File: src/rtl/theia_mem_read_arbiter_pkg.sv
// theia_mem_read_arbiter_pkg
//   Shared definitions for the main-memory read arbiter:
//   - FSM state encoding (IDLE / WAIT / RECOVER)
//   - requester index map (0 = control processor, 1..4 = VP0..VP3)
//   - default requester count and watchdog width
package theia_mem_read_arbiter_pkg;

  localparam int DEF_NUM_REQ = 5;

  // Requester slots on the shared read port.
  localparam int CP_IDX  = 0;
  localparam int VP0_IDX = 1;
  localparam int VP1_IDX = 2;
  localparam int VP2_IDX = 3;
  localparam int VP3_IDX = 4;

  // Watchdog counter width; TIMEOUT must fit in it (1..65535).
  localparam int WDOG_W = 16;

  typedef logic [1:0] arbState_t;

  localparam arbState_t ST_IDLE    = 2'd0;
  localparam arbState_t ST_WAIT    = 2'd1;
  localparam arbState_t ST_RECOVER = 2'd2;

endpackage

File: src/rtl/theia_mem_read_arbiter_if.sv
// theia_mem_read_arbiter_if
//   Bundles the requester side and the external memory side of the read
//   arbiter.
//   Requester side : iReq, iReadAddress (in), oGrant, oReadData,
//                    oDataValid, oTimeout (out)
//   Memory side    : oMEM_ReadRequest, oMemReadAddress (out),
//                    iMemReadData, iMemDataAvailable (in)
//   Modport master = the arbiter; modport slave = requesters + memory.
interface theia_mem_read_arbiter_if
  import theia_mem_read_arbiter_pkg::*;
#(
  parameter int NUM_REQ = DEF_NUM_REQ,
  parameter int ADDR_W  = 32,
  parameter int DATA_W  = 32
);

  logic [NUM_REQ-1:0]        iReq;
  logic [NUM_REQ*ADDR_W-1:0] iReadAddress;
  logic [NUM_REQ-1:0]        oGrant;
  logic [DATA_W-1:0]         oReadData;
  logic [NUM_REQ-1:0]        oDataValid;
  logic                      oTimeout;
  logic                      oMEM_ReadRequest;
  logic [ADDR_W-1:0]         oMemReadAddress;
  logic [DATA_W-1:0]         iMemReadData;
  logic                      iMemDataAvailable;

  modport master (
    input  iReq, iReadAddress, iMemReadData, iMemDataAvailable,
    output oGrant, oReadData, oDataValid, oTimeout,
           oMEM_ReadRequest, oMemReadAddress
  );

  modport slave (
    output iReq, iReadAddress, iMemReadData, iMemDataAvailable,
    input  oGrant, oReadData, oDataValid, oTimeout,
           oMEM_ReadRequest, oMemReadAddress
  );

endinterface

File: src/rtl/theia_rr_pick.sv
// theia_rr_pick
//   Combinational round-robin picker with optional absolute priority for
//   the control processor slot.
//   req     : request vector
//   ptr     : round-robin start index (always < NUM_REQ)
//   cp_prio : when set, a request on CP_IDX wins unconditionally
//   grant   : one-hot winner (all zero when nothing requests)
//   win     : binary index of the winner (0 when nothing requests)
module theia_rr_pick
  import theia_mem_read_arbiter_pkg::*;
#(
  parameter int NUM_REQ = DEF_NUM_REQ,
  parameter int PTR_W   = 3
) (
  input  logic [NUM_REQ-1:0] req,
  input  logic [PTR_W-1:0]   ptr,
  input  logic               cp_prio,
  output logic [NUM_REQ-1:0] grant,
  output logic [PTR_W-1:0]   win
);

  logic             found;
  logic [PTR_W:0]   sum;
  logic [PTR_W-1:0] cand;

  always_comb begin
    grant = '0;
    win   = '0;
    found = 1'b0;
    sum   = '0;
    cand  = '0;

    if (cp_prio && req[CP_IDX]) begin
      grant[CP_IDX] = 1'b1;
      win           = PTR_W'(CP_IDX);
      found         = 1'b1;
    end

    // Scan ptr, ptr+1, ... with wrap at NUM_REQ (not a power of two, so
    // the wrap is an explicit subtract rather than bit truncation).
    for (int k = 0; k < NUM_REQ; k++) begin
      sum = {1'b0, ptr} + (PTR_W + 1)'(k);
      if (sum >= (PTR_W + 1)'(NUM_REQ)) begin
        sum = sum - (PTR_W + 1)'(NUM_REQ);
      end
      cand = sum[PTR_W-1:0];
      if (!found && req[cand]) begin
        grant[cand] = 1'b1;
        win         = cand;
        found       = 1'b1;
      end
    end
  end

endmodule

File: src/rtl/theia_mem_read_arbiter.sv
// theia_mem_read_arbiter
//   Shares the single external main-memory read port between the control
//   processor (requester 0) and the four vector processors (1..4).
//   One read at a time: IDLE grants a winner and issues the request, WAIT
//   holds it until data (or the watchdog) ends it, RECOVER waits out the
//   trailing data-available cycle before the port is offered again.
//   Ports:
//     Clock : system clock, rising edge
//     Reset : asynchronous, active-low
//     bus   : theia_mem_read_arbiter_if.master (requester + memory signals)
module theia_mem_read_arbiter
  import theia_mem_read_arbiter_pkg::*;
#(
  parameter int NUM_REQ     = DEF_NUM_REQ,
  parameter int ADDR_W      = 32,
  parameter int DATA_W      = 32,
  parameter int TIMEOUT     = 255,
  parameter int CP_PRIORITY = 1
) (
  input logic                      Clock,
  input logic                      Reset,
  theia_mem_read_arbiter_if.master bus
);

  localparam int PTR_W = (NUM_REQ > 1) ? $clog2(NUM_REQ) : 1;

  arbState_t           state;
  logic [PTR_W-1:0]    rrPtr;
  logic [WDOG_W-1:0]   watchdog;
  logic [NUM_REQ-1:0]  grantReg;
  logic [ADDR_W-1:0]   addrReg;
  logic                memReqReg;
  logic [DATA_W-1:0]   dataReg;
  logic [NUM_REQ-1:0]  validReg;
  logic                timeoutReg;

  logic [NUM_REQ-1:0]  pickGrant;
  logic [PTR_W-1:0]    pickIdx;
  logic [ADDR_W-1:0]   reqAddr [NUM_REQ];

  // Unpack the per-requester address slices.
  for (genvar gi = 0; gi < NUM_REQ; gi++) begin : gAddr
    assign reqAddr[gi] = bus.iReadAddress[gi*ADDR_W +: ADDR_W];
  end

  theia_rr_pick #(
    .NUM_REQ (NUM_REQ),
    .PTR_W   (PTR_W)
  ) uPick (
    .req     (bus.iReq),
    .ptr     (rrPtr),
    .cp_prio (CP_PRIORITY != 0),
    .grant   (pickGrant),
    .win     (pickIdx)
  );

  always_ff @(posedge Clock or negedge Reset) begin
    if (!Reset) begin
      state      <= ST_IDLE;
      rrPtr      <= '0;
      watchdog   <= '0;
      grantReg   <= '0;
      addrReg    <= '0;
      memReqReg  <= 1'b0;
      dataReg    <= '0;
      validReg   <= '0;
      timeoutReg <= 1'b0;
    end else begin
      // Completion strobes are single-cycle.
      validReg   <= '0;
      timeoutReg <= 1'b0;

      case (state)
        ST_IDLE: begin
          if (|bus.iReq) begin
            grantReg  <= pickGrant;
            addrReg   <= reqAddr[pickIdx];
            memReqReg <= 1'b1;
            rrPtr     <= (pickIdx == PTR_W'(NUM_REQ - 1)) ? '0 : pickIdx + 1'b1;
            state     <= ST_WAIT;
          end
        end

        ST_WAIT: begin
          watchdog <= watchdog + 1'b1;
          if (bus.iMemDataAvailable) begin
            dataReg   <= bus.iMemReadData;
            validReg  <= grantReg;
            memReqReg <= 1'b0;
            state     <= ST_RECOVER;
          end else if (watchdog == WDOG_W'(TIMEOUT - 1)) begin
            // The counter reaches TIMEOUT on this edge: the request has
            // been held for exactly TIMEOUT cycles without an answer.
            dataReg    <= '0;
            validReg   <= grantReg;
            timeoutReg <= 1'b1;
            memReqReg  <= 1'b0;
            state      <= ST_RECOVER;
          end
        end

        ST_RECOVER: begin
          // Memory keeps data-available up one cycle after the request
          // drops; wait it out so it cannot complete the next grant.
          if (!bus.iMemDataAvailable) begin
            grantReg <= '0;
            watchdog <= '0;
            state    <= ST_IDLE;
          end
        end

        default: begin
          grantReg  <= '0;
          memReqReg <= 1'b0;
          watchdog  <= '0;
          state     <= ST_IDLE;
        end
      endcase
    end
  end

  assign bus.oGrant           = grantReg;
  assign bus.oReadData        = dataReg;
  assign bus.oDataValid       = validReg;
  assign bus.oTimeout         = timeoutReg;
  assign bus.oMEM_ReadRequest = memReqReg;
  assign bus.oMemReadAddress  = addrReg;

endmodule

File: src/flat_wrapper.sv
// flat-port wrapper written by rule: the top's interface ports become plain ports
module theia_mem_read_arbiter_flat import theia_mem_read_arbiter_pkg::*;
#(
  parameter int NUM_REQ     = DEF_NUM_REQ,
  parameter int ADDR_W      = 32,
  parameter int DATA_W      = 32,
  parameter int TIMEOUT     = 255,
  parameter int CP_PRIORITY = 1
)
  (Clock, Reset, bus_iReq, bus_iReadAddress, bus_iMemReadData, bus_iMemDataAvailable, bus_oGrant, bus_oReadData, bus_oDataValid, bus_oTimeout, bus_oMEM_ReadRequest, bus_oMemReadAddress);
  theia_mem_read_arbiter_if #(.NUM_REQ(NUM_REQ), .ADDR_W(ADDR_W), .DATA_W(DATA_W)) bus_i ();
  input logic Clock;
  input logic Reset;
  input wire logic [$bits(bus_i.iReq)-1:0] bus_iReq;
  input wire logic [$bits(bus_i.iReadAddress)-1:0] bus_iReadAddress;
  input wire logic [$bits(bus_i.iMemReadData)-1:0] bus_iMemReadData;
  input wire logic [$bits(bus_i.iMemDataAvailable)-1:0] bus_iMemDataAvailable;
  output wire logic [$bits(bus_i.oGrant)-1:0] bus_oGrant;
  output wire logic [$bits(bus_i.oReadData)-1:0] bus_oReadData;
  output wire logic [$bits(bus_i.oDataValid)-1:0] bus_oDataValid;
  output wire logic [$bits(bus_i.oTimeout)-1:0] bus_oTimeout;
  output wire logic [$bits(bus_i.oMEM_ReadRequest)-1:0] bus_oMEM_ReadRequest;
  output wire logic [$bits(bus_i.oMemReadAddress)-1:0] bus_oMemReadAddress;
  assign bus_i.iReq = bus_iReq;
  assign bus_i.iReadAddress = bus_iReadAddress;
  assign bus_i.iMemReadData = bus_iMemReadData;
  assign bus_i.iMemDataAvailable = bus_iMemDataAvailable;
  assign bus_oGrant = bus_i.oGrant;
  assign bus_oReadData = bus_i.oReadData;
  assign bus_oDataValid = bus_i.oDataValid;
  assign bus_oTimeout = bus_i.oTimeout;
  assign bus_oMEM_ReadRequest = bus_i.oMEM_ReadRequest;
  assign bus_oMemReadAddress = bus_i.oMemReadAddress;
  theia_mem_read_arbiter #(.NUM_REQ(NUM_REQ), .ADDR_W(ADDR_W), .DATA_W(DATA_W), .TIMEOUT(TIMEOUT), .CP_PRIORITY(CP_PRIORITY)) u_core (.Clock(Clock), .Reset(Reset), .bus(bus_i));
endmodule
File: config.mk
export PLATFORM = ihp-sg13g2
export DESIGN_NAME = theia_mem_read_arbiter_flat
export DESIGN_NICKNAME = d
export VERILOG_FILES = /design/src/rtl/theia_mem_read_arbiter_pkg.sv /design/src/rtl/theia_mem_read_arbiter_if.sv /design/src/rtl/theia_rr_pick.sv /design/src/rtl/theia_mem_read_arbiter.sv /design/src/flat_wrapper.sv
export SDC_FILE = /design/constraint.sdc
export NUM_CORES = 1
export LEC_CHECK = 0
export BUFFER_PORTS_ARGS = -buffer_cell sg13g2_buf_2
export CAP_MARGIN = 10
export CORE_UTILIZATION = 40
export CTS_CLUSTER_SIZE = 6
export DETAILED_ROUTE_END_ITERATION = 12
export PLACE_DENSITY = 0.65
export RECOVER_POWER = 50
export SYNTH_ARGS = -nofsm -noshare
export SYNTH_HDL_FRONTEND = slang
export SYNTH_SLANG_ARGS = --single-unit
File: constraint.sdc
create_clock -name Clock -period 3.52 [get_ports Clock]
set_clock_uncertainty 0.15 [all_clocks]
set_input_delay 0.528 -clock Clock [delete_from_list [all_inputs] [get_ports Clock]]
set_output_delay 0.528 -clock Clock [all_outputs]
set_load 0.005 [all_outputs]
---- After elaboration in Yosys (flattened, before gate mapping) ----
Index checks and enable logic that the tools add are counted.
storage, ports and cells
  bits in registers ....................... 97
  input bits .............................. 200
  output and inout bits ................... 76
  logic and storage cells ................. 142
cells by class
  add/subtract/negate cells ............... 11
  magnitude comparators ................... 16
  equality and inequality tests ........... 7
  muxes and demuxes ....................... 66
  bitwise logic cells ..................... 9
  reduce and logical (&&, ||, !) cells .... 24
operator list
  cell                                                         count
  two-way mux 32 bit                                           4
  binary-select mux 32 bit (select 3 bit)                      1
  two-way mux 5 bit                                            10
  one-hot mux 16 bit (3 select lines)                          1
  two-way mux 3 bit                                            11
  two-way mux 1 bit                                            21
  less-than comparator 3 x 4 -> 1 bit (second input constant)  5
  bitwise OR 5 bit                                             4
  adder 16 x 1 -> 16 bit (second input constant)               1
  == test 16 x 8 -> 1 bit (second input constant)              1
  >= comparator 4 x 3 -> 1 bit (second input constant)         4
  two-way mux 16 bit                                           1
  binary-select mux 1 bit (select 3 bit)                       5
  demux 1 bit (select 3 bit)                                   5
  >= comparator 3 x 1 -> 1 bit (second input constant)         5
  one-hot mux 5 bit (3 select lines)                           1
  subtractor 3 bit (second input constant)                     5
  logical AND 1 bit                                            10
  AND reduction 3 bit                                          3
  adder 3 x 2 -> 4 bit (second input constant)                 2
  two-way mux 2 bit                                            4
  one-hot mux 2 bit (3 select lines)                           1
  AND reduction 2 bit                                          3
  zero test 1 bit                                              5
  other kinds (18)                                             20

---- Depth between registers and ports, before layout ----
Gate-level depths: netlist of the first run.
  depth in word-level cells ............... 22
  mapped depth ............................ 15
  depth with buffers taken out ............ 9

---- By module ----
Synthesis of the first run repeated with hierarchy kept, for this count alone.
unflattened totals
  cells, all modules ...................... 687
  area total of the unflattened synthesis .. 11217.2 sq um
modules (own cells, without submodules)
  module                  times used  cells an instance  area each (sq um)  sequential area each (sq um)
  theia_mem_read_arbiter  1           515                9525.0             4751.9
  theia_rr_pick           1           172                1692.2             0.0

---- Least setup slack after synthesis of the first run ----
OpenSTA, ideal clock, no wires.
  path kind ............................... input to register
  from .................................... input port bus_iReq[2]
  to ...................................... register u_core.addrReg[12], in the netlist u_core.bus.oMemReadAddress[12]
  setup time .............................. 125 ps
  data arrival time ....................... 1940 ps
  required time ........................... 3245 ps
  setup slack ............................. 1305 ps
  stages on the path ...................... 13
  path buffers ............................ 4
  cells stage by stage .................... buf_4 -> and2_1 -> mux4_1 -> a21o_1 -> buf_8 -> a221oi_1 -> a21oi_1 -> a221oi_1 -> and3_1 -> buf_8 -> buf_16 -> nor2b_2 -> nor4_2
on the way
  word-level cells in the longest chain between the ends .. 20
  elaborated cells between the ends (all ways) .. 34
  those cells by class .................... mux (22); bitwise (1); reduce/logical (11)
RTL lines
  item                                                   line                          RTL
  from (decl)                                            flat_wrapper.sv:14            input wire logic [$bits(bus_i.iReq)-1:0] bus_iReq;
  binary-select mux 1 bit (select 3 bit)                 theia_rr_pick.sv:47           if (!found && req[cand]) begin
  two-way mux 1 bit (not written as such)                theia_rr_pick.sv:47
  logical AND 1 bit                                      theia_rr_pick.sv:47
  two-way mux 1 bit                                      theia_rr_pick.sv:47
  zero test 1 bit                                        theia_rr_pick.sv:47
  logical AND 1 bit                                      theia_rr_pick.sv:47
  two-way mux 1 bit                                      theia_rr_pick.sv:47
  zero test 1 bit                                        theia_rr_pick.sv:47
  (+3 left out)                                          -
  logical AND 1 bit                                      theia_rr_pick.sv:47
  two-way mux 1 bit                                      theia_rr_pick.sv:47
  zero test 1 bit                                        theia_rr_pick.sv:47
  logical AND 1 bit                                      theia_rr_pick.sv:47
  two-way mux 3 bit                                      theia_rr_pick.sv:47
  inverter 3 -> 4 bit (not written as such)              theia_mem_read_arbiter.sv:77  addrReg <= reqAddr[pickIdx];
  binary-select mux 32 bit (select 3 bit)                theia_mem_read_arbiter.sv:77
  two-way mux 32 bit (not written as such) (2 in a row)  theia_mem_read_arbiter.sv:77
  to (signal assigned)                                   theia_mem_read_arbiter.sv:77
  to (decl)                                              theia_mem_read_arbiter.sv:31  logic [ADDR_W-1:0] addrReg;
Several ways; a longest one is shown, not always the timed one. The select of a mux whose other input is x is not followed.
A chain may end at the register's enable or synchronous reset.

---- Worst setup path after layout of the first run ----
  from .................................... register u_core.rrPtr[0]
  to ...................................... register u_core.addrReg[27], in the netlist u_core.bus.oMemReadAddress[27]
on the way
  word-level cells in the longest chain between the ends .. 22
  elaborated cells between the ends (all ways) .. 51
  those cells by class .................... add/sub (9); order compare (5); mux (27); bitwise (1); reduce/logical (9)
RTL lines
  item                                                                           line                          RTL
  from (decl)                                                                    theia_mem_read_arbiter.sv:28  logic [PTR_W-1:0] rrPtr;
  from (signal assigned)                                                         theia_mem_read_arbiter.sv:79  rrPtr <= (pickIdx == PTR_W'(NUM_REQ - 1)) ? '0 : pickIdx + 1'b1;
  parallel branches: the longest is 17 deep, another holds adder 3 x 1 -> 4 bit  -
  two-way mux 3 bit (*)                                                          theia_rr_pick.sv:47
  inverter 3 -> 4 bit (not written as such) (*)                                  theia_mem_read_arbiter.sv:77
  binary-select mux 32 bit (select 3 bit) (*)                                    theia_mem_read_arbiter.sv:77
  two-way mux 32 bit (not written as such) (*) (2 in a row)                      theia_mem_read_arbiter.sv:77
Every way passes the cells marked *. The select of a mux whose other input is x is not followed.

==> results by group, run 1 <==
Synthesis
  – Yosys reg bits: 97
  – Seq/Total Area, Yosys: a little over two fifths
  – Main synth FF type: dfrbpq_1
  – Post-synth cell types: 38
  – Synth top area share: between 40% and 50%
  – Mapped cell area: 0.01135 sq mm
  – Top post-synthesis cells by area: dfrbpq_1, mux2_1, a22oi_1
  – Synth warn: 1
  – Largest area contributor in the netlist: dfrbpq_1
  – Post-Syn Instances: just under 700
  – Avg Inst Size Synth: about 16 sq um
  – Net Count, Synth: between 800 and 900

Clocking
  – CTS Sinks: 97
  – TritonCTS clock tree: built
  – Post-CTS Setup Repair Bufs: 0
  – Hold_buf cts: 0
  – CTS clk-pin slew, worst paths: around 30 ps
  – Clock latency on the worst-skew pair: 300 ps
  – CTS H-tree lvls: 4
  – Root buffer cell: buf_8
  – Clock Path Buffers: 2
  – Total CTS buffers: 17
  – CTS resizes: 0

Timing
  – RSZ-0062 raised after global routing: false
  – Min Clock Period, post-route: 2789 ps
  – Setup-violating endpoint count in the final report: 0
  – Final setup TNS: 0 ps
  – Final worst slack: 731.1 ps
  – Pins over their fanout limit: 1
  – WHS: approximately 150 ps
  – Max Clk Rate: between 0.3 and 0.4 GHz
  – Relative slew slack: 83.83%
  – Final Max Tran Viols: 0
  – Slew @ Worst Pin: a little over 400 ps
  – Final worst path period share: about 79%
  – Final Hold Vio Count: 0

Route
  – WL final: approximately 30 mm
  – Via density: a little under 6
  – Via count: between 5k and 6k
  – Initial DRT Pass Iterations: 4
  – Drt wl/cell: approximately 29 microns
  – Final ANT Viol Nets: 0
  – Initial DRC count: 299
  – DRC viols: 0

Worst setup path
  – CP startpoint: u_core.rrPtr[0]
  – Setup Crit Path Kind: flip-flop to flip-flop
  – CP Capture Type: flip-flop
  – Crit path max-delay family: buffers and inverters
  – R2r startpoint: u_core.rrPtr[0]
  – Crit-path cells: buf_1 -> buf_1 -> nor2b_1 -> a221oi_1 -> a21o_1 -> nand3_1 -> a21oi_1 -> nand3b_1 -> buf_1 -> buf_1 -> mux2_1 -> a22oi_1 -> nand3_1
  – CP max stage delay: approximately 380 ps
  – WP data required: 3530 ps
  – Most frequent CP cell: buf_1
  – Maximum fanout along the worst path: 8
  – Worst setup SP type: flip-flop
  – CP max stage cell: nand3b_1
  – Worst EP arrival: approximately 2800 ps
  – WP buf/inv: 4

Placed design
  – Placed instance count: ~980
  – Place WS: ~640 ps
  – Detailed Place HPWL: ~25 mm
  – Area after DPL: roughly 0.014 sq mm
  – Routability cong.: approximately 0.67
  – Port Buffers: 275

Final layout
  – Nets: roughly 1.2k
  – Layout cell share with drive strength beyond 1: about a quarter
  – Filler cell count in the final layout: about 1.6k
  – Final instance area: between 0.01 and 0.015 sq mm
  – Cell Count, Final, Fillers Out: between 1k and 1.5k
  – P&R area growth vs syn: 25.76%
  – Seq. cell area: about 0.0048 sq mm
  – Fin util: about 50%
  – Antenna fix cells: 0
  – Footprint of the multi-input gates: roughly 0.0055 sq mm

Hold path
  – HP Class: flip-flop to flip-flop
  – Worst hold start: u_core.bus.oMemReadAddress[31]

Pwr
  – Max VDD drop: 6.841 mV
  – Power Density: roughly 420 mW/mm^2
  – Total chip power: around 6 mW
  – Pleak: 937.6 nW

Die
  – Core area: around 0.028 sq mm
  – Well-Tap Cells: 0
  – Full die area: 0.04138 sq mm
  – Row count: 44
  – DIE HEIGHT: 203.4 microns
  – DIE WIDTH: 203.4 microns
  – I/O pin count: approximately 280
  – Initial Util: roughly two fifths

GRT
  – GR Overflow Total: 0
  – Vias in the first global route: ~6.4k
  – Initial antenna violation count: 0
  – Global-route wire length before repair: approximately 44 mm
  – GRT Util Overall: a little under a tenth
  – Largest net degree at the start of global routing: 17

Status
  – Run status: complete, but fails checks
  – Failing checks: fanout limit

Flow run
  – Max Cap Violations: 0
## logic make-up (layout without fill, tap and decap cells)
family / Yosys count / after routing / synth area share, %
AO/OA/AOI/OAI: 113 / 113 / 10.30
XOR/XNOR: 11 / 11 / 1.407
buffers and inverters: 103 / 422 / 9.340
flip-flops: 97 / 97 / 41.88
multiplexers: 71 / 71 / 11.53
AND/OR/NAND/NOR: 294 / 294 / 25.54
## final timing paths
kind                                             endpoint  slack (ps)  depth (start not counted)
setup / recovery           u_core.bus.oMemReadAddress[27]         730                         13
hold / removal             u_core.bus.oMemReadAddress[31]         150                          2
setup reg to reg           u_core.bus.oMemReadAddress[27]         730                         13
hold reg to reg            u_core.bus.oMemReadAddress[31]         150                          2
max in group asynchronous        u_core.bus.oReadData[16]        2070                          4
min in group asynchronous   u_core.bus.oMemReadAddress[8]         430                          1
## cells in the mapped netlist, types with 2 or more instances
library cell	number
and3_1	7
or4_1	2
nand2b_2	2
buf_1	34
nor3_1	25
o21ai_1	26
nor2b_2	20
or2_1	5
nand2_1	42
buf_2	6
a221oi_1	7
xor2_1	6
nor2_2	2
dfrbpq_1	97
a21o_1	2
nor2_1	53
buf_8	8
buf_16	4
nor2b_1	31
xnor2_1	5
inv_1	38
and4_1	2
mux2_1	70
a22oi_1	55
nor4_2	18
nand4_1	5
and2_1	20
a21oi_1	23
nand2b_1	8
buf_4	10
nand3_1	40
nand3b_1	4
nor4_1	7
## cell usage in the layout (no fill, tap or decap), types with 4 or more instances in the layout
cell type and n:
nand2b_1 8, a221oi_1 7, nor2_1 53, nor3_1 25
xor2_1 6, dfrbpq_1 97, nand3b_1 4, or2_1 5
and2_1 20, nor2b_1 31, buf_2 207, nand2_1 42
buf_16 16, and3_1 7, mux2_1 70, nand3_1 40
xnor2_1 5, buf_1 142, a21oi_1 23, nand4_1 5
nor4_1 7, inv_1 53, nor2b_2 20, o21ai_1 26
a22oi_1 55, nor4_2 18
## tightest hold or removal path: stages, from the launching register on
cell and delay (ps):
dfrbpq_1 170, nand2_1 30, nand3_1 50
## where the power goes
| group | switching (mW) | internal [mW] | total, mW |
|---|---|---|---|
| Sequential | 0.163 | 2.12 | 2.29 |
| Clock | 0.334 | 0.693 | 1.03 |
| Combinational | 1.37 | 1.26 | 2.62 |
| Total | 1.86 | 4.07 | 5.94 |
## cell type report
type | instances | area share, %
Clock inverter | 15 | 0.5722
Clock buffer | 17 | 5.251
Multi-Input combinational cell | 489 | 38.79
Inverter | 41 | 1.704
Timing Repair Buffer | 349 | 20.38
Sequential cell | 97 | 33.30
## state kept, by name, indices dropped and copies added, names as in the netlist
register and count:
u_core.bus.oDataValid 5, u_core.bus.oReadData 32, u_core.bus.oMemReadAddress 32, u_core.watchdog 16, u_core.bus.oTimeout 1, u_core.rrPtr 3, u_core.state 2, u_core.bus.oMEM_ReadRequest 1
u_core.bus.oGrant 5
## layer usage
metal / routed length [microns] / global-route usage, % / vias up
Metal5: 0 / 0 / -
Metal4: 550 / 0.1076 / 0
Metal3: 15140 / 17.19 / 84
Metal2: 13830 / 20.98 / 2708
Metal1: - / - / 3108
No activity file was read; power rests on OpenSTA's default activity.
==> run 2: changes to the inputs <==
==> constraint.sdc (replaced) <==
create_clock -name Clock -period 2.78 [get_ports Clock]
set_clock_uncertainty 0.15 [all_clocks]
set_input_delay 0.417 -clock Clock [delete_from_list [all_inputs] [get_ports Clock]]
set_output_delay 0.417 -clock Clock [all_outputs]
set_load 0.005 [all_outputs]
==> run 2 against run 1 <==
Against the previous run: the flow still finishes with violations (fanout limit); first-iteration DRC count rose by 6.0%; wire length grew 0.31%; sequential cell count is the same; largest cell class unchanged.
==> results by group, run 2 (synthesized netlist as in run 1, its figures left out) <==
Status
  – Run status: complete, but fails checks
  – Failing checks: fanout limit

Worst setup path
  – R2r startpoint: u_core.rrPtr[1]
  – CP max stage cell: nand4_1
  – WP buf/inv: 3
  – CP Capture Type: flip-flop
  – Worst EP arrival: around 2600 ps
  – Setup Crit Path Kind: flip-flop to flip-flop
  – Crit path max-delay family: simple AND/OR/NAND/NOR gates
  – CP startpoint: u_core.rrPtr[1]
  – Worst setup SP type: flip-flop
  – Maximum fanout along the worst path: 8
  – Crit-path cells: buf_1 -> nor2b_1 -> a22oi_1 -> nand4_1 -> a221oi_1 -> a21oi_1 -> a221oi_1 -> and3_1 -> buf_2 -> buf_1 -> a22oi_1 -> nand3_1
  – CP max stage delay: 310 ps
  – WP data required: 2810 ps

Clocking
  – CTS clk-pin slew, worst paths: around 30 ps
  – TritonCTS clock tree: built
  – CTS H-tree lvls: 4
  – Total CTS buffers: 17
  – Root buffer cell: buf_8
  – Hold_buf cts: 0
  – Post-CTS Setup Repair Bufs: 0
  – CTS resizes: 0
  – Clock latency on the worst-skew pair: 300 ps
  – CTS Sinks: slightly below 100
  – Clock Path Buffers: 2

Route
  – WL final: about 30 mm
  – DRC viols: 0
  – Via count: a little over 6k
  – Final ANT Viol Nets: 0
  – Initial DRC count: 317
  – Initial DRT Pass Iterations: 4
  – Drt wl/cell: 29.11 microns
  – Via density: between 5 and 6

Timing
  – Final Max Tran Viols: 0
  – Final setup TNS: 0 ps
  – Min Clock Period, post-route: 2553 ps
  – Max Clk Rate: 0.3917 GHz
  – Slew @ Worst Pin: about 320 ps
  – Setup-violating endpoint count in the final report: 0
  – Final worst slack: 227.2 ps
  – Final Hold Vio Count: 0
  – Relative slew slack: 87.31%
  – Pins over their fanout limit: 1
  – Final worst path period share: between 90% and 100%
  – RSZ-0062 raised after global routing: false

Final layout
  – Cell Count, Final, Fillers Out: about 1k
  – Fin util: ~51%
  – Most frequent cells in the layout: buf_2, buf_1, dfrbpq_1, mux2_1, a22oi_1
  – Antenna fix cells: 0
  – Footprint of the multi-input gates: 0.005536 sq mm
  – Filler cell count in the final layout: roughly 1.6k
  – P&R area growth vs syn: 26.46%
  – Commonest non-fill, non-tap cell in the layout: buf_2
  – Layout cell share with drive strength beyond 1: between 20% and 30%
  – Nets: ~1.2k
  – Seq. cell area: ~0.0048 sq mm

GRT
  – Largest net degree at the start of global routing: 17
  – GR peak layer: Metal2
  – Metal3 Resource Use GR: around 17%
  – Global-route wire length before repair: approximately 45 mm
  – Initial antenna violation count: 0
  – Grt Metal4 use: less than 1%
  – Vias in the first global route: around 6.6k
  – Grt Metal2 use: between 20 and 25%
  – GR Overflow Total: 0
  – GRT Util Overall: under 10%

Pwr
  – Net switching power: roughly 2.4 mW
  – Combinational power share: about 45%
  – Max VDD drop: approximately 17 mV
  – Sequential share of power: about two fifths
  – Clock network fraction of total power: 17.2%
  – Pleak: between 900 and 1000 nW
  – Switching share of power: around a third
  – Power Density: 529.2 mW/mm^2
  – Pint: 5.206 mW

Die
  – Core area: around 0.028 sq mm
  – Well-Tap Cells: 0
  – Full die area: approximately 0.041 sq mm
  – Initial Util: between 40% and 50%
  – DIE WIDTH: roughly 200 microns
  – Row count: 44
  – I/O pin count: between 200 and 300
  – DIE HEIGHT: between 200 and 250 microns

Flow run
  – Max Cap Violations: 0

Placed design
  – Place WS: roughly 120 ps
  – Detailed Place HPWL: 24.69 mm
  – Port Buffers: approximately 280
  – Placed instance count: approximately 980
  – Routability cong.: 0.6817

Hold path
  – HP Class: input pin to flip-flop
  – Worst hold start: bus_iMemReadData[31]
run 2: metal layers:
| metal | share of wire (%) | vias up | routed length (microns) |
|---|---|---|---|
| Metal5 | 0 | - | 0 |
| Metal4 | 2.6 | 0 | 782 |
| Metal3 | 51 | 132 | 15180 |
| Metal2 | 46 | 2792 | 13640 |
| Metal1 | - | 3129 | - |
run 2: worst paths after layout:
path                       cells after the start                              to  slack [ps]
max in group asynchronous                      4            u_core.bus.oGrant[3]        1340
max reg2reg                                   12  u_core.bus.oMemReadAddress[20]         230
max                                           12  u_core.bus.oMemReadAddress[20]         230
min in group asynchronous                      1         u_core.bus.oReadData[7]         310
min                                            3        u_core.bus.oReadData[31]         140
min reg2reg                                    1        u_core.bus.oDataValid[1]         150
run 2: per-stage QoR:
stage	total power, mW	hold WS (ps)	instance area [sq um]
final	7.594	141.7	14350
after global placement	6.347	142.1	13630
after floorplan	5.584	123.1	11350
after CTS	7.694	122.4	14460
after global routing	8.052	114.6	14350
after detailed placement	6.361	142.0	13630
run 2: power groups by stage:
stage               registers, mW  logic, mW  clock network (mW)
floorplan                    2.87       2.72                   0
global placement             2.90       3.44                   0
detailed placement           2.92       3.44                   0
CTS                          2.91       3.45                1.33
global route                 2.95       3.72                1.38
finish                       2.90       3.39                1.31
run 2: worst min-delay path, cell delays in order:
cell and delay [ps]:
buf_2 60, a22oi_1 50, inv_1 30
run 2: layout make-up:
cell class / instances / share of cell area, %
Sequential cell: 97 / 33.11
Clock inverter: 15 / 0.5690
Multi-Input combinational cell: 489 / 38.58
Inverter: 41 / 1.694
Clock buffer: 17 / 5.222
Timing Repair Buffer: 358 / 20.82
==> run 3: changes to the inputs <==
--- a/config.mk
+++ b/config.mk
@@ -10,7 +10,7 @@
 export CORE_UTILIZATION = 40
 export CTS_CLUSTER_SIZE = 6
 export DETAILED_ROUTE_END_ITERATION = 12
-export PLACE_DENSITY = 0.65
+export PLACE_DENSITY = 0.67
 export RECOVER_POWER = 50
 export SYNTH_ARGS = -nofsm -noshare
 export SYNTH_HDL_FRONTEND = slang
==> run 3 against run 2 <==
Against the previous run: the run still ends with fanout limit unresolved; die area unchanged; register-to-register slack improved by 40 ps; critical path depth increased by 1; combinational power increased by 2%; clock power about the same; cell count increased by 0.29%; worst setup slack improved by 42 ps; count of clock-buffer cells in the layout unchanged; first-iteration DRC count increased by 4.7%; sequential cell count unchanged; wire length decreased by 1.2%; critical path type unchanged; largest power group unchanged.
==> results by group, run 3 (synthesized netlist as in run 1, its figures left out) <==
Clocking
  – Total CTS buffers: 17
  – Root buffer cell: buf_8
  – Hold_buf cts: 0
  – CTS clk-pin slew, worst paths: around 30 ps
  – CTS H-tree lvls: 4
  – CTS Sinks: 97
  – CTS resizes: 0
  – Clock Path Buffers: 2
  – Clock latency on the worst-skew pair: 300 ps
  – TritonCTS clock tree: built
  – Post-CTS Setup Repair Bufs: 0

GRT
  – GRT Util Overall: a little under a tenth
  – Initial antenna violation count: 0
  – GR Overflow Total: 0
  – Vias in the first global route: 6486
  – Global-route wire length before repair: 44.03 mm
  – Largest net degree at the start of global routing: 17

Timing
  – Final Max Tran Viols: 0
  – Final Hold Vio Count: 0
  – Slew @ Worst Pin: 344.0 ps
  – Max Clk Rate: around 0.40 GHz
  – Min Clock Period, post-route: 2511 ps
  – Final worst slack: 269.2 ps
  – Final worst path period share: ~90%
  – Relative slew slack: about 86%
  – Setup-violating endpoint count in the final report: 0
  – Final setup TNS: 0 ps
  – Pins over their fanout limit: 1
  – RSZ-0062 raised after global routing: false

Final layout
  – Most frequent cells in the layout: buf_2, buf_1, dfrbpq_1, mux2_1, a22oi_1
  – Antenna fix cells: 0
  – Commonest non-fill, non-tap cell in the layout: buf_2
  – Nets: around 1.2k
  – Filler cell count in the final layout: 1613
  – Layout cell share with drive strength beyond 1: ~30%
  – Footprint of the multi-input gates: around 0.0055 sq mm
  – Seq. cell area: 0.004752 sq mm
  – P&R area growth vs syn: 27.20%

Worst setup path
  – Maximum fanout along the worst path: 8
  – WP data required: ~2800 ps
  – CP Capture Type: flip-flop
  – Worst setup SP type: flip-flop
  – Worst EP arrival: between 2000 and 3000 ps
  – Setup Crit Path Kind: flip-flop to flip-flop

Route
  – DRC viols: 0
  – Via count: between 6k and 7k
  – WL final: around 29 mm
  – Initial DRT Pass Iterations: 5
  – Metal4 wire len: ~650 microns
  – Initial DRC count: about 330
  – Via density: approximately 6
  – WL Metal3: between 10 and 15 mm
  – Final ANT Viol Nets: 0
  – Wire length on Metal2: around 14 mm
  – Drt wl/cell: approximately 29 microns

Pwr
  – Pint: between 5 and 6 mW
  – Sequential share of power: around 38%
  – Max VDD drop: between 5 and 6 mV
  – Clock network fraction of total power: roughly 17%
  – Net switching power: approximately 2.4 mW
  – Combinational power share: between 40% and 50%
  – Switching share of power: between 30% and 40%
  – Pleak: between 900 and 1000 nW
  – Power Density: approximately 530 mW/mm^2

Placed design
  – Port Buffers: 275
  – Routability cong.: approximately 0.66
  – Detailed Place HPWL: about 24 mm
  – Place WS: between 200 and 250 ps

Die
  – DIE HEIGHT: a little over 200 microns
  – Well-Tap Cells: 0
  – I/O pin count: around 280
  – Initial Util: 40.61%
  – DIE WIDTH: about 200 microns
  – Core area: ~0.028 sq mm
  – Row count: 44
  – Full die area: between 0.04 and 0.05 sq mm

Hold path
  – HP Class: flip-flop to flip-flop

Status
  – Failing checks: fanout limit
  – Run status: complete, but fails checks

Flow run
  – Max Cap Violations: 0
run 3: cell types whose count changed in the layout (fill, tap and decap cells not counted), sizes merged:
| cell | delta |
|---|---|
| buf | +3 |
run 3: path summary, 6_finish.rpt:
path,depth (start not counted),slack [ps],start,endpoint
max,13,270,u_core.rrPtr[2],u_core.bus.oMemReadAddress[14]
min,1,130,u_core.bus.oGrant[3],u_core.bus.oDataValid[3]
max reg2reg,13,270,u_core.rrPtr[2],u_core.bus.oMemReadAddress[14]
min reg2reg,1,130,u_core.bus.oGrant[3],u_core.bus.oDataValid[3]
max in group asynchronous,4,1560,Reset,u_core.bus.oReadData[21]
min in group asynchronous,1,240,Reset,u_core.bus.oMemReadAddress[29]
run 3: per-layer routing:
metal   part of all wire (%)  vias up  track usage, %
Metal4                   2.2        6         0.03229
Metal2                    48     2828           21.18
Metal5                 0.068        -               0
Metal1                     -     3132               -
Metal3                    50      144           16.32
run 3: per-stage QoR:
stage               instances  util (%)  hold WS (ps)  power [mW]  cell area [sq um]
floorplan                 689         -         123.1       5.584              11350
global placement          988     48.97         139.8       6.397              13680
detailed placement        988     48.97         145.9       6.414              13680
CTS                      1020     51.95         127.0       7.742              14520
global route             1020     51.66         82.99       8.110              14430
finish                   1020     51.66         130.8       7.660              14430
run 3: cell type report:
type / count / share of cell area (%)
sequential: 97 / 32.92
inverter: 41 / 1.684
multi-input combinational: 489 / 38.35
timing repair buffer: 361 / 21.28
clock inverter: 15 / 0.5657
clock buffer: 17 / 5.192
run 3: power by group through the flow:
stage / sequential [mW] / clock, mW / combinational, mW
after global routing: 2.94 / 1.40 / 3.77
after CTS: 2.90 / 1.33 / 3.51
after floorplan: 2.87 / 0 / 2.72
final: 2.89 / 1.31 / 3.45
after detailed placement: 2.91 / 0 / 3.50
after global placement: 2.90 / 0 / 3.49
run 3: worst max-delay path, cell delays in order, from the launching register on:
cell      delay [ps]
dfrbpq_1         210
buf_2            130
buf_1            150
and2_1           130
mux4_1           220
a21o_1           170
nand2b_2         130
nand3_1           80
nand3b_1         310
buf_1            260
buf_1            150
mux2_1           160
nor2b_2           40
nor4_2           100
